[config.mk]
export PLATFORM = asap7
export DESIGN_NAME = pia_bus_sequencer
export DESIGN_NICKNAME = d
export VERILOG_FILES = /design/src/rtl/pia_bus_sequencer.sv
export SDC_FILE = /design/constraint.sdc
export NUM_CORES = 1
export LEC_CHECK = 0
export ABC_AREA = 1
export BUFFER_PORTS_ARGS = -buffer_cell BUFx4_ASAP7_75t_R
export CAP_MARGIN = 20
export CORE_AREA = 2.5 2.5 9.9 10.1
export CORNER = BC
export CTS_BUF_LIST = BUFx8_ASAP7_75t_R
export CTS_CLUSTER_DIAMETER = 5
export CTS_CLUSTER_SIZE = 25
export DETAILED_ROUTE_END_ITERATION = 10
export DIE_AREA = 0 0 12.4 12.6
export GPL_ROUTABILITY_DRIVEN = 0
export PLACE_DENSITY_LB_ADDON = 0.2
export SETUP_SLACK_MARGIN = 10.0
export SKIP_LAST_GASP = 1
export SLEW_MARGIN = 10
export SYNTH_ARGS = -nofsm -noshare
export SYNTH_HDL_FRONTEND = slang
export SYNTH_SLANG_ARGS = --single-unit
[constraint.sdc]
# times in ps, capacitances in fF
create_clock -name clk -period 270 [get_ports clk]
set_input_delay 13.5 -clock clk [delete_from_list [all_inputs] [get_ports clk]]
set_output_delay 13.5 -clock clk [all_outputs]
set_load 2 [all_outputs]
[src/rtl/pia_bus_sequencer.sv]
// pia_bus_sequencer
// Bus master that owns every register access to one MC6820 PIA. After reset
// it writes a fixed six-step init sequence (DDRs and control registers), then
// serves single-byte host reads/writes over a req/ack handshake.
//
// Optional feature macro: PIA_IRQ_SERVICE_EN
//   When defined, IDLE arbitration serves irqa_n, then irqb_n, then req. An
//   IRQ service is a port read (ORA or ORB) reported on irq_valid/irq_port/
//   irq_data instead of ack. When undefined, the IRQ inputs are ignored and
//   the irq_* outputs stay 0.
//
// Ports:
//   clk, reset          clock, synchronous active-high reset
//   req, req_rw,        host request (req_rw 1=read), register select and
//   req_rs, req_wdata   write data; sampled only in IDLE
//   ack, rdata          one-cycle completion pulse; read data, held until
//                       the next read completes
//   busy, init_done     state != IDLE; init sequence finished
//   pia_cs, pia_rs,     PIA chip selects, register select, rw (1=read),
//   pia_rw, pia_enable, E strobe, write data and read data
//   pia_di, pia_do
//   irqa_n, irqb_n      PIA interrupt requests, active low
//   irq_valid,          IRQ service complete pulse, port (0=A, 1=B) and
//   irq_port, irq_data  the port data read
//
// Handshake: the host raises req with stable fields and holds them until it
// sees ack. A request is only looked at in IDLE; if req is still high in the
// IDLE cycle after ack, a second access starts.
//
// All outputs are registered: each output flop is loaded from the value it
// must have in the state being entered (state_d).
module pia_bus_sequencer #(
   parameter int         SETUP_CYC  = 1,
   parameter int         STROBE_CYC = 2,
   parameter logic [2:0] CS_ACTIVE  = 3'b011,
   parameter logic [2:0] CS_IDLE    = 3'b100,
   parameter logic [7:0] INIT_DDRA  = 8'h00,
   parameter logic [7:0] INIT_CRA   = 8'h04,
   parameter logic [7:0] INIT_DDRB  = 8'hFF,
   parameter logic [7:0] INIT_CRB   = 8'h04
) (
   input  logic       clk,
   input  logic       reset,
   input  logic       req,
   input  logic       req_rw,
   input  logic [1:0] req_rs,
   input  logic [7:0] req_wdata,
   output logic       ack,
   output logic [7:0] rdata,
   output logic       busy,
   output logic       init_done,
   output logic [2:0] pia_cs,
   output logic [1:0] pia_rs,
   output logic       pia_rw,
   output logic       pia_enable,
   output logic [7:0] pia_di,
   input  logic [7:0] pia_do,
   input  logic       irqa_n,
   input  logic       irqb_n,
   output logic       irq_valid,
   output logic       irq_port,
   output logic [7:0] irq_data
);

   typedef enum logic [2:0] {
      S_INIT_LOAD,
      S_SETUP,
      S_STROBE,
      S_HOLD,
      S_ACK,
      S_IDLE
   } state_t;

   localparam logic [7:0] SETUP_LAST  = 8'(SETUP_CYC - 1);
   localparam logic [7:0] STROBE_LAST = 8'(STROBE_CYC - 1);

   state_t     state_q, state_d;
   logic [7:0] cnt_q, cnt_d;           // cycles spent in SETUP or STROBE
   logic [2:0] step_q, step_d;         // init write index 0..5
   logic       irq_kind_q, irq_kind_d; // current access is an IRQ service
   logic       irq_sel_q, irq_sel_d;   // port of the current IRQ service
   logic       init_done_q, init_done_d;
   logic       ack_q, ack_d;
   logic [7:0] rdata_q, rdata_d;
   logic       busy_q, busy_d;
   logic [2:0] pia_cs_q, pia_cs_d;
   logic [1:0] pia_rs_q, pia_rs_d;
   logic       pia_rw_q, pia_rw_d;
   logic       pia_enable_q, pia_enable_d;
   logic [7:0] pia_di_q, pia_di_d;
   logic       irq_valid_q, irq_valid_d;
   logic       irq_port_q, irq_port_d;
   logic [7:0] irq_data_q, irq_data_d;

   always_comb begin
      state_d      = state_q;
      cnt_d        = cnt_q;
      step_d       = step_q;
      irq_kind_d   = irq_kind_q;
      irq_sel_d    = irq_sel_q;
      init_done_d  = init_done_q;
      rdata_d      = rdata_q;
      pia_rs_d     = pia_rs_q;
      pia_rw_d     = pia_rw_q;
      pia_di_d     = pia_di_q;
      irq_port_d   = irq_port_q;
      irq_data_d   = irq_data_q;

      case (state_q)
         S_INIT_LOAD: begin
            // Clear CRx first so the following write lands in the DDR, then
            // restore CRx with bit2 set to select the output register.
            case (step_q)
               3'd0:    begin pia_rs_d = 2'd1; pia_di_d = 8'h00;     end
               3'd1:    begin pia_rs_d = 2'd0; pia_di_d = INIT_DDRA; end
               3'd2:    begin pia_rs_d = 2'd1; pia_di_d = INIT_CRA;  end
               3'd3:    begin pia_rs_d = 2'd3; pia_di_d = 8'h00;     end
               3'd4:    begin pia_rs_d = 2'd2; pia_di_d = INIT_DDRB; end
               default: begin pia_rs_d = 2'd3; pia_di_d = INIT_CRB;  end
            endcase
            pia_rw_d   = 1'b0;
            irq_kind_d = 1'b0;
            cnt_d      = 8'd0;
            state_d    = S_SETUP;
         end
         S_IDLE: begin
`ifdef PIA_IRQ_SERVICE_EN
            if (init_done_q && !irqa_n) begin
               pia_rs_d = 2'd0; pia_rw_d = 1'b1; pia_di_d = 8'h00;
               irq_kind_d = 1'b1; irq_sel_d = 1'b0;
               cnt_d = 8'd0; state_d = S_SETUP;
            end else if (init_done_q && !irqb_n) begin
               pia_rs_d = 2'd2; pia_rw_d = 1'b1; pia_di_d = 8'h00;
               irq_kind_d = 1'b1; irq_sel_d = 1'b1;
               cnt_d = 8'd0; state_d = S_SETUP;
            end else
`endif
            if (req) begin
               pia_rs_d   = req_rs;
               pia_rw_d   = req_rw;
               pia_di_d   = req_rw ? 8'h00 : req_wdata;
               irq_kind_d = 1'b0;
               cnt_d      = 8'd0;
               state_d    = S_SETUP;
            end
         end
         S_SETUP: begin
            if (cnt_q == SETUP_LAST) begin
               cnt_d   = 8'd0;
               state_d = S_STROBE;
            end else begin
               cnt_d = cnt_q + 8'd1;
            end
         end
         S_STROBE: begin
            if (cnt_q == STROBE_LAST) begin
               if (pia_rw_q) begin
                  if (irq_kind_q) irq_data_d = pia_do;
                  else            rdata_d    = pia_do;
               end
               state_d = S_HOLD;
            end else begin
               cnt_d = cnt_q + 8'd1;
            end
         end
         S_HOLD: begin
            if (!init_done_q) begin
               if (step_q == 3'd5) begin
                  init_done_d = 1'b1;
                  state_d     = S_IDLE;
               end else begin
                  step_d  = step_q + 3'd1;
                  state_d = S_INIT_LOAD;
               end
            end else begin
               state_d = S_ACK;
            end
         end
         S_ACK:   state_d = S_IDLE;
         default: state_d = S_INIT_LOAD;
      endcase

      // Output values for the state being entered.
      pia_cs_d     = (state_d == S_SETUP || state_d == S_STROBE ||
                      state_d == S_HOLD) ? CS_ACTIVE : CS_IDLE;
      pia_enable_d = (state_d == S_STROBE);
      busy_d       = (state_d != S_IDLE);
      ack_d        = (state_d == S_ACK) && !irq_kind_q;
      irq_valid_d  = (state_d == S_ACK) && irq_kind_q;
      if (state_d == S_ACK && irq_kind_q) irq_port_d = irq_sel_q;
      if (state_d == S_ACK || state_d == S_IDLE) begin
         pia_rw_d = 1'b1;
         pia_di_d = 8'h00;
      end
`ifndef PIA_IRQ_SERVICE_EN
      irq_valid_d = 1'b0;
      irq_port_d  = 1'b0;
      irq_data_d  = 8'h00;
`endif
   end

   always_ff @(posedge clk) begin
      if (reset) begin
         state_q      <= S_INIT_LOAD;
         cnt_q        <= 8'd0;
         step_q       <= 3'd0;
         irq_kind_q   <= 1'b0;
         irq_sel_q    <= 1'b0;
         init_done_q  <= 1'b0;
         ack_q        <= 1'b0;
         rdata_q      <= 8'h00;
         busy_q       <= 1'b1;
         pia_cs_q     <= CS_IDLE;
         pia_rs_q     <= 2'd0;
         pia_rw_q     <= 1'b1;
         pia_enable_q <= 1'b0;
         pia_di_q     <= 8'h00;
         irq_valid_q  <= 1'b0;
         irq_port_q   <= 1'b0;
         irq_data_q   <= 8'h00;
      end else begin
         state_q      <= state_d;
         cnt_q        <= cnt_d;
         step_q       <= step_d;
         irq_kind_q   <= irq_kind_d;
         irq_sel_q    <= irq_sel_d;
         init_done_q  <= init_done_d;
         ack_q        <= ack_d;
         rdata_q      <= rdata_d;
         busy_q       <= busy_d;
         pia_cs_q     <= pia_cs_d;
         pia_rs_q     <= pia_rs_d;
         pia_rw_q     <= pia_rw_d;
         pia_enable_q <= pia_enable_d;
         pia_di_q     <= pia_di_d;
         irq_valid_q  <= irq_valid_d;
         irq_port_q   <= irq_port_d;
         irq_data_q   <= irq_data_d;
      end
   end

`ifndef PIA_IRQ_SERVICE_EN
   logic unused_irq;
   assign unused_irq = irqa_n ^ irqb_n;
`endif

   assign ack        = ack_q;
   assign rdata      = rdata_q;
   assign busy       = busy_q;
   assign init_done  = init_done_q;
   assign pia_cs     = pia_cs_q;
   assign pia_rs     = pia_rs_q;
   assign pia_rw     = pia_rw_q;
   assign pia_enable = pia_enable_q;
   assign pia_di     = pia_di_q;
   assign irq_valid  = irq_valid_q;
   assign irq_port   = irq_port_q;
   assign irq_data   = irq_data_q;

endmodule

[asap7_excerpts/config.mk]
# From asap7/config.mk (excerpt)
# The design's config.mk overrides what is set with ?=.
export DONT_USE_CELLS          = *x1p*_ASAP7* *xp*_ASAP7*
export DONT_USE_CELLS          += SDF* ICG*
export IO_PLACER_H             ?= M4
export IO_PLACER_V             ?= M5
export MIN_ROUTING_LAYER       ?= M2
export MIN_CLK_ROUTING_LAYER   ?= M4
export MAX_ROUTING_LAYER       ?= M7
[asap7_excerpts/tech.lef]
# From asap7/lef/asap7_tech_1x_201209.lef (excerpt)
LAYER M2
  TYPE ROUTING ;
  DIRECTION HORIZONTAL ;
  WIDTH 0.018 ;
  PITCH 0.045 0.036 ;
END M2
LAYER M3
  TYPE ROUTING ;
  DIRECTION VERTICAL ;
  PITCH 0.036 ;
  WIDTH 0.018 ;
END M3
LAYER M4
  TYPE ROUTING ;
  DIRECTION HORIZONTAL ;
  PITCH 0.048 ;
  WIDTH 0.024 ;
END M4
LAYER M5
  TYPE ROUTING ;
  DIRECTION VERTICAL ;
  PITCH 0.048 ;
  WIDTH 0.024 ;
END M5
LAYER M6
  TYPE ROUTING ;
  DIRECTION HORIZONTAL ;
  PITCH 0.064 ;
  WIDTH 0.032 ;
END M6
LAYER M7
  TYPE ROUTING ;
  DIRECTION VERTICAL ;
  PITCH 0.064 ;
  WIDTH 0.032 ;
  TYPE ROUTING ;
  DIRECTION VERTICAL ;
END M7
# From asap7/lef/asap7sc7p5t_28_R_1x_220121a.lef (excerpt)
SITE asap7sc7p5t
  CLASS CORE ;
  SIZE 0.054 BY 0.270 ;
END asap7sc7p5t
[asap7_excerpts/setRC.tcl]
# From asap7/setRC.tcl (excerpt)
# Resistance in kohm and capacitance in fF, per um of wire. Final timing uses extracted values instead.
set_layer_rc -layer M2 -resistance 4.62311E-02 -capacitance 1.84542E-01
set_layer_rc -layer M3 -resistance 3.63251E-02 -capacitance 1.53955E-01
set_layer_rc -layer M4 -resistance 2.03083E-02 -capacitance 1.89434E-01
set_layer_rc -layer M5 -resistance 1.93005E-02 -capacitance 1.71593E-01
set_layer_rc -layer M6 -resistance 1.18619E-02 -capacitance 1.76146E-01
set_layer_rc -layer M7 -resistance 1.25311E-02 -capacitance 1.47030E-01
set_wire_rc -signal -resistance 3.23151E-02 -capacitance 1.73323E-01
set_wire_rc -clock -resistance 5.13971E-02 -capacitance 1.44549E-01
[asap7_excerpts/cells.lib]
/* Excerpt of the cell library that the flow read, with its values unchanged. It holds, for a
   selection of cell families, the type with the most instances after synthesis of run 1. Some cells
   of the worst setup path after layout of run 1 are included. Delay tables are given for some arcs
   of that path, cut to the rows and columns near its slews and loads. Where several tables fit an
   arc's edges, the slowest sets its delay; tables that set no delay on this path are left out. All
   files have the units and conditions of the first. Everything else is left out. */
/* asap7/lib/NLDM/asap7sc7p5t_AO_RVT_FF_nldm_211120.lib.gz */
library (asap7sc7p5t_AO_RVT_FF_nldm_211120) {
  delay_model : table_lookup;
  capacitive_load_unit (1,ff);
  leakage_power_unit : "1pW";
  time_unit : "1ps";
  voltage_unit : "1V";
  input_threshold_pct_fall : 50;
  input_threshold_pct_rise : 50;
  nom_temperature : 0;
  nom_voltage : 0.77;
  output_threshold_pct_fall : 50;
  output_threshold_pct_rise : 50;
  slew_lower_threshold_pct_fall : 10;
  slew_lower_threshold_pct_rise : 10;
  slew_upper_threshold_pct_fall : 90;
  slew_upper_threshold_pct_rise : 90;
  operating_conditions (PVT_0P77V_0C) {
    process : 1;
    temperature : 0;
    voltage : 0.77;
  }
  lu_table_template (delay_template_7x7_x1) {
    variable_1 : input_net_transition;
    variable_2 : total_output_net_capacitance;
  }
  cell (AOI21x1_ASAP7_75t_R) {
    area : 0.11664;
    leakage_power () {
      value : 80.7926;
    }
    pin (Y) {
      direction : output;
      function : "(!A1 * !B) + (!A2 * !B)";
      timing () {
        related_pin : "A2";
        timing_sense : negative_unate;
        timing_type : combinational;
        cell_rise (delay_template_7x7_x1) {
          index_1 ("20, 40");
          index_2 ("0.72, 1.44, 2.88");
          values ( \
            "10.5845, 12.7651, 16.7629", \
            "13.1869, 15.8286, 20.4805" \
          );
        }
      }
    }
    pin (A1) {
      direction : input;
      capacitance : 1.23979;
    }
    pin (A2) {
      direction : input;
      capacitance : 1.08977;
    }
    pin (B) {
      direction : input;
      capacitance : 1.24162;
    }
  }
}
/* asap7/lib/NLDM/asap7sc7p5t_INVBUF_RVT_FF_nldm_220122.lib.gz */
library (asap7sc7p5t_INVBUF_RVT_FF_nldm_211120) {
  cell (INVx1_ASAP7_75t_R) {
    area : 0.04374;
    leakage_power () {
      value : 32.6162;
    }
    pin (Y) {
      direction : output;
      function : "!A";
    }
    pin (A) {
      direction : input;
      capacitance : 0.683716;
    }
  }
}
/* asap7/lib/NLDM/asap7sc7p5t_OA_RVT_FF_nldm_211120.lib.gz */
library (asap7sc7p5t_OA_RVT_FF_nldm_211120) {
  lu_table_template (delay_template_7x7_x1) {
    variable_1 : input_net_transition;
    variable_2 : total_output_net_capacitance;
  }
  cell (OAI21x1_ASAP7_75t_R) {
    area : 0.11664;
    pin (Y) {
      direction : output;
      function : "(!A1 * !A2) + (!B)";
      timing () {
        related_pin : "A2";
        timing_sense : negative_unate;
        timing_type : combinational;
        cell_rise (delay_template_7x7_x1) {
          index_1 ("40, 80, 160");
          index_2 ("0.72, 1.44");
          values ( \
            "13.2696, 15.9262", \
            "17.2274, 20.5181", \
            "23.354, 27.4966" \
          );
        }
      }
      timing () {
        related_pin : "B";
        timing_sense : negative_unate;
        timing_type : combinational;
        when : "(!A1 * A2)";
        cell_fall (delay_template_7x7_x1) {
          index_1 ("20, 40");
          index_2 ("11.52, 23.04, 46.08");
          values ( \
            "32.652, 55.5896, 101.466", \
            "38.8282, 61.7045, 107.501" \
          );
        }
      }
    }
    pin (A1) {
      direction : input;
      capacitance : 1.23921;
    }
    pin (A2) {
      direction : input;
      capacitance : 1.07892;
    }
    pin (B) {
      direction : input;
      capacitance : 1.37889;
    }
  }
}
/* asap7/lib/NLDM/asap7sc7p5t_SIMPLE_RVT_FF_nldm_211120.lib.gz */
library (asap7sc7p5t_SIMPLE_RVT_FF_nldm_250407) {
  lu_table_template (delay_template_7x7) {
    variable_1 : input_net_transition;
    variable_2 : total_output_net_capacitance;
  }
  cell (AND3x2_ASAP7_75t_R) {
    area : 0.10206;
    pin (Y) {
      direction : output;
      function : "(A * B * C)";
      timing () {
        related_pin : "C";
        timing_sense : positive_unate;
        timing_type : combinational;
        cell_fall (delay_template_7x7) {
          index_1 ("20, 40, 80");
          index_2 ("5.76, 11.52, 23.04, 46.08");
          values ( \
            "23.9197, 30.8126, 44.3059, 71.1028", \
            "28.8488, 35.7836, 49.2704, 76.087", \
            "35.6239, 42.6139, 56.1189, 82.9389" \
          );
        }
      }
    }
    pin (A) {
      direction : input;
      capacitance : 0.654126;
    }
    pin (B) {
      direction : input;
      capacitance : 0.612335;
    }
    pin (C) {
      direction : input;
      capacitance : 0.645518;
    }
  }
  cell (NAND2x1_ASAP7_75t_R) {
    area : 0.08748;
    cell_leakage_power : 73.0228;
    leakage_power () {
      value : 73.0228;
    }
    pin (Y) {
      direction : output;
      function : "(!A) + (!B)";
      timing () {
        related_pin : "B";
        timing_sense : negative_unate;
        timing_type : combinational;
        cell_fall (delay_template_7x7) {
          index_1 ("10, 20, 40");
          index_2 ("1.44, 2.88, 5.76");
          values ( \
            "8.04685, 11.0664, 16.9149", \
            "9.95867, 13.8238, 19.9753", \
            "12.2779, 17.3905, 25.3686" \
          );
        }
      }
    }
    pin (A) {
      direction : input;
      capacitance : 1.07898;
    }
    pin (B) {
      direction : input;
      capacitance : 1.08055;
    }
  }
  cell (NOR2x2_ASAP7_75t_R) {
    area : 0.1458;
    pin (Y) {
      direction : output;
      function : "(!A * !B)";
      timing () {
        related_pin : "B";
        timing_sense : negative_unate;
        timing_type : combinational;
        cell_rise (delay_template_7x7) {
          index_1 ("20, 40, 80");
          index_2 ("1.44, 2.88");
          values ( \
            "9.25752, 12.0381", \
            "11.6423, 15.2468", \
            "14.76, 19.5049" \
          );
        }
      }
    }
    pin (A) {
      direction : input;
      capacitance : 2.10831;
    }
    pin (B) {
      direction : input;
      capacitance : 2.22658;
    }
  }
}
/* asap7/lib/NLDM/asap7sc7p5t_SEQ_RVT_FF_nldm_220123.lib */
library (asap7sc7p5t_SEQ_RVT_FF_nldm_220123) {
  lu_table_template (delay_template_7x7) {
    variable_1 : input_net_transition;
    variable_2 : total_output_net_capacitance;
  }
  cell (DFFHQNx1_ASAP7_75t_R) {
    area : 0.2916;
    leakage_power () {
      value : 150.698;
    }
    pin (QN) {
      direction : output;
      function : "IQN";
      timing () {
        related_pin : "CLK";
        timing_sense : non_unate;
        timing_type : rising_edge;
        cell_fall (delay_template_7x7) {
          index_1 ("10, 20");
          index_2 ("5.76, 11.52");
          values ( \
            "51.954, 66.7169", \
            "54.6668, 69.46" \
          );
        }
      }
    }
    pin (CLK) {
      direction : input;
      capacitance : 0.52201;
    }
    pin (D) {
      direction : input;
      capacitance : 0.62135;
    }
    ff (IQN,IQNN) {
      clocked_on : "CLK";
      next_state : "!D";
    }
  }
}
# Word-level counts from Yosys, hierarchy flattened
# Cells that the tools add are included.
[totals] mem_count=0 mem_bits_rw=0 romBits=0 latchBits=0 reg_bits=41
[op_classes] bitwise_logic=3 muxes=24 div_mod_pow=0 reduce_logical=17 eq_ne=19 n_lt_le_gt_ge=0 n_addsub=2 n_shift=0 n_mul=0
[op_table] cell="$mux W8" n=5
[op_table] cell="$pmux W8 S2" n=2
[op_table] cell="$pmux W8 S4" n=1
[op_table] cell="$eq A3 B2 Y1 const B" n=6
[op_table] cell="$eq A3 B3 Y1 const B" n=6
[op_table] cell="$mux W3" n=6
[op_table] cell="$pmux W3 S6" n=1
[op_table] cell="$eq A3 B1 Y1 const B" n=3
[op_table] cell="$add A8 B1 Y8 const B" n=1
[op_table] cell="$eq A8 B1 Y1 const B" n=1
[op_table] cell="$logic_not A8 Y1" n=1
[op_table] cell="$logic_not A3 Y1" n=2
[op_table] cell="$pmux W2 S3" n=1
[op_table] cell="$reduce_and A3 Y1" n=2
[op_table] cell="$mux W1" n=4
[op_table] cell="$ne A2 B2 Y1 const B" n=2
[op_table] cell="$pmux W1 S2" n=2
[op_table] cell="$pmux W2 S2" n=1
[op_table] cell="$reduce_and A4 Y1" n=1
[op_table] cell="$reduce_bool A4 Y1" n=1
[op_table] cell="$reduce_or A2 Y1" n=2
[op_table] cell="$add A3 B1 Y3 const B" n=1
[op_table] cell="$logic_or A1 B1 Y1" n=3
[op_table] cell="$ne A3 B3 Y1 const B" n=1
[op_table] cell="7 further kinds" n=9

# Logic depth before layout (Yosys ltp)
# Gate-level depths: netlist of run 1.
[logic_depth] ltp_word=8 depth_mapped=9

# Worst setup path after synthesis of run 1
# Ideal clock, no wire load.
[synth_timing] path_kind="register -> register" start="register cnt_q[4]" end="register rdata_q[1] (netlist: rdata[1])" n_path_buf=1 required_time_ps=255.0 slack_ps=94.4 arrival_time_ps=160.6 stages_incl_launch_ff=8 setup_time_ps=15.0 cell_sequence="DFFHQNx1 > NAND2x1 > NOR2x1 > NAND2x2 > NOR2x2 > NAND2x2 > BUFx6f > OA21x2"
[synth_between] elab_chain_len=2
[synth_lines] item="start, declared" line_no="78" rtl="logic [7:0] cnt_q, cnt_d;"
[synth_lines] item="start signal, assigned" line_no="223" rtl="cnt_q <= cnt_d;"
[synth_lines] item="$eq A8 B1 Y1" line_no="156" rtl="if (cnt_q == STROBE_LAST) begin"
[synth_lines] item="$reduce_and A4 Y1 (no line)"
[synth_lines] item="end signal, assigned" line_no="229" rtl="rdata_q <= rdata_d;"
[synth_lines] item="end, declared" line_no="84" rtl="logic [7:0] rdata_q, rdata_d;"
# Every way passes these cells.
# A chain may end at the register's enable or synchronous reset.

# Final worst setup path of run 1
[layout_timing] start="register state_q[1]" end="register cnt_q[4]"
[layout_between] elab_chain_len=3
[layout_lines] item="start, declared" line_no="77" rtl="state_t state_q, state_d;"
[layout_lines] item="start signal, assigned" line_no="222" rtl="state_q <= state_d;"
[layout_lines] item="$eq A3 B2 Y1, or another cell as far along" line_no="109" rtl="case (state_q)"
[layout_lines] item="$reduce_bool A4 Y1 (no line) / $ne A2 B2 Y1 (equally long branches)"
[layout_lines] item="$reduce_and A3 Y1 (no line)"
# Parallel ways exist; a longest one is shown, timed or not.

# Cells and area after synthesis of run 1, for the excerpt's cell types
[synth_cells_by_type] cell_type="INVx1" n=44 area_um2=1.925
[synth_cells_by_type] cell_type="DFFHQNx1" n=39 area_um2=11.372
[synth_cells_by_type] cell_type="AOI21x1" n=26 area_um2=3.033
[synth_cells_by_type] cell_type="NAND2x1" n=24 area_um2=2.100
[synth_cells_by_type] cell_type="OAI21x1" n=14 area_um2=1.633
[synth_cells_by_type] cell_type="NOR2x2" n=4 area_um2=0.583
[synth_cells_by_type] cell_type="AND3x2" n=1 area_um2=0.102
[synth_cells_by_type] cell_type="other types (22)" n=111 area_um2=10.848
[synth_cells_by_type] cell_type="total" n=263 area_um2=31.595

# Cell delays on the worst setup path of the routed design of run 1
# Extracted parasitics: loads include the wires, and delays are computed at the effective capacitance, not at the whole load.
[layout_path_start] path_kind="register -> register" launch_clk_at_ps=36.2
[layout_arcs] cell_type="DFFHQNx1" pins="CLK -> QN" edges="rise -> fall" wire_delay_in_ps=0.0 input_slew_ps=12.6 output_load_fF=10.02 cell_delay_ps=62.8 out_arrival_ps=99.0
[layout_arcs] cell_type="AND3x2" pins="C -> Y" edges="fall -> fall" wire_delay_in_ps=1.3 input_slew_ps=62.1 output_load_fF=13.36 cell_delay_ps=40.1 out_arrival_ps=140.5
[layout_arcs] cell_type="AOI21x1" pins="A2 -> Y" edges="fall -> rise" wire_delay_in_ps=0.7 input_slew_ps=39.8 output_load_fF=2.28 cell_delay_ps=18.4 out_arrival_ps=159.6
[layout_arcs] cell_type="OAI21x1" pins="B -> Y" edges="rise -> fall" wire_delay_in_ps=0.2 input_slew_ps=23.2 output_load_fF=12.28 cell_delay_ps=34.6 out_arrival_ps=194.4
[layout_arcs] cell_type="OAI21x1" pins="A2 -> Y" edges="fall -> rise" wire_delay_in_ps=1.5 input_slew_ps=61.7 output_load_fF=1.15 cell_delay_ps=17.2 out_arrival_ps=213.1
[layout_arcs] cell_type="NAND2x1" pins="B -> Y" edges="rise -> fall" wire_delay_in_ps=0.1 input_slew_ps=20.4 output_load_fF=2.27 cell_delay_ps=12.2 out_arrival_ps=225.4
[layout_arcs] cell_type="NOR2x2" pins="B -> Y" edges="fall -> rise" wire_delay_in_ps=0.2 input_slew_ps=22.3 output_load_fF=0.70 cell_delay_ps=8.0 out_arrival_ps=233.6
[layout_path_end] arrival_time_ps=233.6 required_time_ps=299.2 slack_ps=65.6

==> reports/summary.txt, run 1 <==
die span in y = 12.6 microns
post-route core utilization = 0.717
core area = 53.5 sq um
CP Launch Type = flop
I/O pins = 60
ANT cells = 0
cell family with most CP delay = compound AO/OA/AOI/OAI gates
Syn Area/Cell = 0.120 sq um
Yosys warning total = 1
DR DRC count = 0
Via density = 5.68
Multi-input gate area = 16.1 sq um
most used cell, CP = OAI21x1
fillcell total = 274
critical path class = reg -> reg
post-synthesis compound-gate area fraction = 0.246
R2R depth = 6
Worst R2R Start = state_q[1]$_SDFF_PP0_
XOR/XNOR Fraction of Synth Area = 0.0203
Max Slew Vio Count = 0
reg-to-reg endpoint = cnt_q[4]$_SDFFE_PP0P_
fraction of layout cells with a size suffix above 1 = 0.356
Post-Syn Area = 31.6 sq um
actual slew at the worst max-slew pin = 78.6 ps
total gr overflow = 0
grt peak-use layer = M2
post-synth cell types = 29
first-pass GRT wire length = 944 microns
nets@finish = 340
max_cap viols = 0
Cells after Synth = 263
Max-slew headroom = 0.754
hold slack = -0.495 ps
setup skew after layout = 2.15 ps
FFs w/ async S/R, synth = 0
Port-buffer cells = 47
flop-to-flop setup slack = 66 ps
P_leak = 0.0247 uW
CP required = 299 ps
worst hold stages = 2
register area share after synthesis = 0.360
Max stage delay on crit path = 63 ps
Starting Density = 0.590
area grow syn2layout = 21.5%
clock sinks = 39
Tmin final = 204 ps
hpwl dp = 459 microns
Max IR drop VDD = 5.08 mV
largest family of logic cells by synthesized area = compound AO/OA/AOI/OAI gates
CP Launch Point = state_q[1]$_SDFF_PP0_
most frequent cells in the layout = BUFx4 (47), INVx1 (45), DFFHQNx1 (39), AOI21x1 (26), NAND2x1 (24)
GRT Util Overall = 0.0459
adder-cell share of the synthesized area = 0
Rows = 27
GRT M3 Usage = 0.0806
worst-skew pair later-pin latency = 37 ps
endpoints failing setup = 0
main flop type after synthesis = DFFHQNx1
Max Buffers Root-to-Sink = 2
critical path depth = 6
TNS Setup = 0 ps
H-tree level count = 2
Worst Hold Launch = reset
vias in the first global route = 2052
crit-path cells = AND3x2 -> AOI21x1 -> OAI21x1 -> OAI21x1 -> NAND2x1 -> NOR2x2
violated checks = negative hold slack
commonest non-fill, non-tap cell in the layout = BUFx4
post-synthesis register bit count = 39
Tcrit/Tclk final = 0.757
Final ANT Viol Nets = 0
Slowest cell on crit path = DFFHQNx1
CP arrival = 234 ps
pwr dens = 22000 nW/um^2
Vias = 2107
TritonRoute pass-1 iters = 2
CTS tree = done
total CTS buffers = 5
Critical Path End Type = flop
DIE AREA = 156 sq um
class of the worst hold path = in -> reg
final hold violation count = 1
outcome = complete, but fails checks
post_cts resized = 0
pin count of the biggest net entering global routing = 18
CP Buf/Inv Count = 0
Fmax achieved = 4890 MHz
DR iter-0 viols = 74
routed wire length = 575 microns
RSZ-0062 raised after global routing = no
wire per inst = 1.55 microns
Storage cell area = 11.4 sq um
hold path endpoint = cnt_q[5]$_SDFFE_PP0P_
die width = 12.4 microns
Clk pin slew, worst setup/hold paths = 13 ps
CTS root buf = BUFx8
grt M2 use = 0.0997
post-synthesis simple-gate area fraction = 0.241
Global Route M4 Usage = 0.0299
CP Max Fanout = 15
[cell type report]
class | count | area share
Multi-Input combinational cell | 153 | 0.418
Clock inverter | 3 | 0.00494
Tap cell | 54 | 0.0410
Tie cell | 10 | 0.0114
Inverter | 50 | 0.0608
Timing Repair Buffer | 57 | 0.144
Sequential cell | 39 | 0.296
Clock buffer | 5 | 0.0228
[registers in the layout, indices dropped and copies added, names as in the netlist]
signal and count:
ack 1, pia_di 8, pia_cs 2, state_q 3
pia_rs 2, init_done 1, cnt_q 8, rdata 8
pia_enable 1, pia_rw 1, step_q 3, busy 1
[layer usage]
metal  vias to the layer above  wire (microns)
M1                         904               -
M2                        1074             233
M3                          96             244
M4                          33              70
M5                           0              27
M6                           0               0
M7                           -               0
[where the power goes]
part | switching (uW) | internal [uW] | total, uW | leakage, uW
Combinational | 219 | 142 | 361 | 0.0175
Clock | 80.1 | 88.6 | 169 | 0.000875
Sequential | 35.2 | 277 | 313 | 0.00631
Total | 335 | 508 | 842 | 0.0247
[cell usage after synthesis, types with 4 or more instances]
master	n	area [sq um]
DFFHQNx1	39	11.4
XOR2x2	4	0.642
NOR2x1	19	1.66
AOI21x1	26	3.03
OA21x2	17	1.74
INVx1	44	1.92
AND3x1	12	1.05
OAI21x1	14	1.63
AND2x2	11	0.962
BUFx2	14	1.02
BUFx6f	4	0.583
NAND2x1	24	2.10
AO21x1	8	0.700
NOR2x2	4	0.583
[worst max path at each step]
stage	to	slack (ps)
finish	cnt_q[4]$_SDFFE_PP0P_	66
global route	cnt_q[4]$_SDFFE_PP0P_	56
CTS	cnt_q[4]$_SDFFE_PP0P_	63
detailed placement	cnt_q[4]$_SDFFE_PP0P_	61
global placement	cnt_q[4]$_SDFFE_PP0P_	62
floorplan	rdata[1]$_SDFFE_PP0P_	94
[through the flow]
stage / cells / hold slack, ps / total power (uW) / instance area (sq um) / worst slack, ps
after CTS: 371 / 0.464 / 848 / 38.4 / 63.3
final: 371 / -0.495 / 842 / 38.4 / 65.6
after floorplan: 272 / 17.5 / 624 / 32.0 / 94.4
after global routing: 371 / 0.636 / 872 / 38.4 / 55.7
after detailed placement: 354 / 36.1 / 681 / 36.7 / 60.7
after global placement: 354 / 36.0 / 679 / 36.7 / 61.8
[repair_timing]
item                      in CTS  in global routing
hold buffers                   9                  0
hold endpoints to repair       9                  0
setup buffers                  0                  0
[cell families (layout without fill, tap and decap cells)]
group	after synthesis	in the layout
DFF	39	39
buffers and inverters	70	115
and+or+nand+nor	79	79
AOI/OAI and AO/OA	70	70
other	1	10
xor gates and xnor gates	4	4
No activity file was read; power rests on OpenSTA's default activity.
==> inputs of run 2 (changes only) <==
--- a/config.mk
+++ b/config.mk
@@ -8,13 +8,13 @@
 export ABC_AREA = 1
 export BUFFER_PORTS_ARGS = -buffer_cell BUFx4_ASAP7_75t_R
 export CAP_MARGIN = 20
-export CORE_AREA = 2.5 2.5 9.9 10.1
+export CORE_AREA = 2.5 2.5 10.6 10.8
 export CORNER = BC
 export CTS_BUF_LIST = BUFx8_ASAP7_75t_R
 export CTS_CLUSTER_DIAMETER = 5
 export CTS_CLUSTER_SIZE = 25
 export DETAILED_ROUTE_END_ITERATION = 10
-export DIE_AREA = 0 0 12.4 12.6
+export DIE_AREA = 0 0 13.1 13.3
 export GPL_ROUTABILITY_DRIVEN = 0
 export PLACE_DENSITY_LB_ADDON = 0.2
 export SETUP_SLACK_MARGIN = 10.0
==> constraint.sdc (replaced) <==
# times in ps, capacitances in fF
create_clock -name clk -period 170 [get_ports clk]
set_input_delay 8.5 -clock clk [delete_from_list [all_inputs] [get_ports clk]]
set_output_delay 8.5 -clock clk [all_outputs]
set_load 2 [all_outputs]
==> reports/summary.txt, run 2 (synthesized netlist as in run 1, its figures left out) <==
routed wire length = 664 microns
Tcrit/Tclk final = 1.01
TritonRoute pass-1 iters = 4
violated checks = negative setup slack
total CTS buffers = 5
crit-path cells = NAND2x1 -> NOR2x1 -> INVx3 -> NOR2x2 -> BUFx3 -> AOI21x1 -> NAND2x1 -> AND2x2
Final Cell Area = 44.3 sq um
actual slew at the worst max-slew pin = 53.5 ps
DR DRC count = 0
Via density = 5.41
CTS tree = done
DP Area = 40.2 sq um
Max stage delay on crit path = 47 ps
DIE AREA = 174 sq um
commonest non-fill, non-tap cell in the layout = BUFx4
class of the worst hold path = in -> reg
outcome = complete, but fails checks
Port-buffer cells = 47
Starting Density = 0.485
first-pass GRT wire length = 1050 microns
nets@finish = 392
die span in y = 13.3 microns
CP Max Fanout = 4
post-route core utilization = 0.679
Max Buffers Root-to-Sink = 2
H-tree level count = 2
I/O pins = 60
final hold violation count = 0
pin count of the biggest net entering global routing = 17
Slowest cell on crit path = DFFHQNx1
critical path class = reg -> reg
endpoints failing setup = 2
core area = 65.2 sq um
final setup margin = -0.927 ps
worst-skew pair later-pin latency = 36 ps
Worst R2R Start = state_q[0]$_SDFF_PP0_
CP Launch Point = state_q[0]$_SDFF_PP0_
Clk pin slew, worst setup/hold paths = 12 ps
fraction of layout cells with a size suffix above 1 = 0.470
Vias = 2316
Max-slew headroom = 0.833
CTS root buf = BUFx8
fillcell total = 357
pwr dens = 36800 nW/um^2
wire per inst = 1.55 microns
total gr overflow = 0
CP required = 203 ps
Fmax achieved = 5850 MHz
Final ANT Viol Nets = 0
CP Launch Type = flop
setup skew after layout = 1.99 ps
P_leak = 0.0315 uW
hpwl dp = 519 microns
DR iter-0 viols = 46
DP Worst Slack = -7.24 ps
die width = 13.1 microns
Worst Hold Launch = pia_do[6]
RSZ-0062 raised after global routing = yes
TNS Setup = -1.03 ps
Critical Path End Type = flop
area grow syn2layout = 40.1%
CP Buf/Inv Count = 2
Max Slew Vio Count = 0
max_cap viols = 0
ANT cells = 0
GRT Util Overall = 0.0465
Tmin final = 171 ps
CP arrival = 204 ps
cell family with most CP delay = simple AND/OR/NAND/NOR gates
Max IR drop VDD = 9.89 mV
Rows = 30
clock sinks = 39
most frequent cells in the layout = BUFx4 (47), BUFx3 (43), INVx1 (42), DFFHQNx1 (37), AOI21x1 (26)
vias in the first global route = 2264
hold slack = 3.96 ps
most used cell, CP = NAND2x1
## run 2: layer usage
layer  share of wire  wire, microns  GRT usage
M7                 0              0          0
M6                 0              0          0
M5             0.041             27     0.0152
M4              0.12             82     0.0302
M3              0.45            298     0.0863
M2              0.39            256     0.0965
## run 2: path summary, 6_finish.rpt
check | endpoint | slack, ps | depth (start not counted)
setup / recovery | state_q[0]$_SDFF_PP0_ | -0.9 | 8
hold / removal | rdata[6]$_SDFFE_PP0P_ | 4 | 3
setup reg to reg | state_q[0]$_SDFF_PP0_ | -0.9 | 8
hold reg to reg | pia_rs[1]$_SDFFE_PP0P_ | 46 | 2
## run 2: final cells by class
type | instances | area [sq um] | area share
multi-input combinational | 154 | 16.8 | 0.378
tap | 60 | 1.75 | 0.0395
sequential | 39 | 11.4 | 0.258
timing repair buffer | 108 | 10.4 | 0.236
clock buffer | 6 | 1.05 | 0.0237
clock inverter | 1 | 0.0583 | 0.00132
inverter | 50 | 2.39 | 0.0540
tie | 10 | 0.437 | 0.00988
## run 2: worst min-delay path: cells and delay by family
kind,cells,cell delay [ps]
AOI/OAI and AO/OA,1,16
buffers and inverters,2,27
## run 2: what timing repair did
| item | 4_1_cts | 5_1_grt |
|---|---|---|
| pin swaps | 13 | 20 |
| endpoints found under the hold margin | 10 | 0 |
| gates resized for setup | 9 | 7 |
| endpoints found under the setup margin | 33 | 35 |
| gates cloned | 0 | 1 |
| setup buffers | 7 | 7 |
| hold buffers | 10 | 0 |
## run 2: power by group
group | internal (uW) | switching, uW
combinational | 429 | 440
sequential | 442 | 37.6
clock | 161 | 118
## run 2: metrics by stage
step	power (uW)	std cells
2_1_floorplan	1000	272
3_3_place_gp	1230	396
3_5_place_dp	1230	396
4_1_cts	1570	420
5_1_grt	1690	428
6_report	1630	428
==> inputs of run 3 (changes only) <==
--- a/config.mk
+++ b/config.mk
@@ -17,6 +17,7 @@
 export DIE_AREA = 0 0 13.1 13.3
 export GPL_ROUTABILITY_DRIVEN = 0
 export PLACE_DENSITY_LB_ADDON = 0.2
+export REMOVE_ABC_BUFFERS = 1
 export SETUP_SLACK_MARGIN = 10.0
 export SKIP_LAST_GASP = 1
 export SLEW_MARGIN = 10
==> reports/summary.txt, run 3 (synthesized netlist as in run 1, its figures left out) <==
Critical path destination = pia_rw$_SDFFE_PP1P_
Max-slew headroom = 0.875
clock sinks = 39
worst-skew pair later-pin latency = 37 ps
Vias = 2291
hold slack = 3.56 ps
Clk pin slew, worst setup/hold paths = 13 ps
Max IR drop VDD = 8.96 mV
I/O pins = 60
endpoints failing setup = 1
CP arrival = 200 ps
DR DRC count = 0
TNS Setup = -0.552 ps
max_cap viols = 0
Pwr Total = 1590 uW
Slowest cell on crit path = DFFHQNx1
H-tree level count = 2
final hold violation count = 0
Worst R2R Start = state_q[0]$_SDFF_PP0_
R2R depth = 7
final setup margin = -0.552 ps
Max Buffers Root-to-Sink = 2
CTS tree = done
crit-path cells = NAND2x1 -> INVx1 -> BUFx3 -> AOI22x1 -> BUFx3 -> AO21x1 -> AO21x2
CP Launch Type = flop
DR iter-0 viols = 22
Max stage delay on crit path = 48 ps
Critical Path End Type = flop
pwr dens = 35900 nW/um^2
total gr overflow = 0
Rows = 30
Tmin final = 171 ps
wire per inst = 1.52 microns
core area = 65.2 sq um
critical path class = reg -> reg
area grow syn2layout = 40.0%
pin count of the biggest net entering global routing = 14
cell family with most CP delay = buffers and inverters
critical path depth = 7
die span in y = 13.3 microns
CTS root buf = BUFx8
nets@finish = 388
DIE AREA = 174 sq um
CP Buf/Inv Count = 3
RSZ-0062 raised after global routing = yes
Fmax achieved = 5860 MHz
vias in the first global route = 2237
P_leak = 0.0318 uW
fraction of layout cells with a size suffix above 1 = 0.479
ANT cells = 0
most frequent cells in the layout = BUFx4 (47), INVx1 (40), DFFHQNx1 (38), BUFx3 (38), AOI21x1 (26)
Via density = 5.39
outcome = complete, but fails checks
reg-to-reg endpoint = pia_rw$_SDFFE_PP1P_
Tcrit/Tclk final = 1.00
most used cell, CP = BUFx3
TritonRoute pass-1 iters = 2
setup skew after layout = 2.01 ps
total CTS buffers = 5
die width = 13.1 microns
CP Launch Point = state_q[0]$_SDFF_PP0_
Final ANT Viol Nets = 0
post-route core utilization = 0.679
hpwl dp = 526 microns
Starting Density = 0.485
class of the worst hold path = in -> reg
CP required = 199 ps
Port-buffer cells = 47
first-pass GRT wire length = 1050 microns
Max Slew Vio Count = 0
CP Max Fanout = 4
GRT Util Overall = 0.0461
commonest non-fill, non-tap cell in the layout = BUFx4
violated checks = negative setup slack
flop-to-flop setup slack = -0.6 ps
actual slew at the worst max-slew pin = 40.1 ps
routed wire length = 645 microns
==> run 3: metrics by stage <==
step	cells	cell area (sq um)	setup slack, ps
after floorplan	252	30.2	-47.1
after global placement	390	39.7	-4.39
after detailed placement	390	39.7	-7.75
after CTS	418	43.2	-0.655
after global routing	425	44.2	-5.78
final	425	44.2	-0.552
==> run 3: worst reg2reg max path, delay by kind of cell, from the launching register on <==
family / cells / stage delay, ps
buffers and inverters: 3 / 49
flip-flops: 1 / 48
AO/OA/AOI/OAI: 3 / 46
AND/OR/NAND/NOR: 1 / 21
==> run 3: per-layer routing <==
layer / GRT usage / vias up / wire, microns
M1: - / 1000 / -
M2: 0.0950 / 1176 / 240
M3: 0.0887 / 89 / 297
M4: 0.0295 / 26 / 87
M5: 0.0119 / 0 / 20
M6: 0 / 0 / 0
M7: 0 / - / 0
==> run 3: what timing repair did <==
action                                  in CTS  in global routing
gates cloned                                 1                  0
gates resized for setup                     18                  8
setup buffers                                9                  7
hold buffers                                10                  0
endpoints found under the setup margin      33                 31
pin swaps                                   10                 15
endpoints found under the hold margin       11                  0
==> run 3: power by group <==
part | total (uW) | internal, uW | switching, uW
Clock | 273 | 143 | 130
Sequential | 487 | 442 | 45.6
Combinational | 829 | 396 | 433
Total | 1590 | 981 | 609
==> run 3: layout make-up <==
| type | instances | area (sq um) |
|---|---|---|
| clock buffer | 5 | 0.875 |
| clock inverter | 3 | 0.233 |
| multi-input combinational | 153 | 16.7 |
| tap | 60 | 1.75 |
| fill | 354 | 21.0 |
| inverter | 50 | 2.43 |
| tie | 10 | 0.437 |
| timing repair inverter | 1 | 0.0875 |
| sequential | 39 | 11.4 |
| timing repair buffer | 104 | 10.3 |
==> run 3: worst min path at each step <==
| stage | to | depth (start not counted) | slack [ps] | start |
|---|---|---|---|---|
| 2_1_floorplan | cnt_q[5]$_SDFFE_PP0P_ | 1 | 3 | reset |
| 3_3_place_gp | pia_rs[1]$_SDFFE_PP0P_ | 3 | 31 | req_rs[1] |
| 3_5_place_dp | pia_rs[1]$_SDFFE_PP0P_ | 3 | 31 | req_rs[1] |
| 4_1_cts | rdata[2]$_SDFFE_PP0P_ | 3 | 3 | pia_do[2] |
| 5_1_grt | rdata[6]$_SDFFE_PP0P_ | 3 | 2 | pia_do[6] |
| 6_report | rdata[6]$_SDFFE_PP0P_ | 3 | 4 | pia_do[6] |
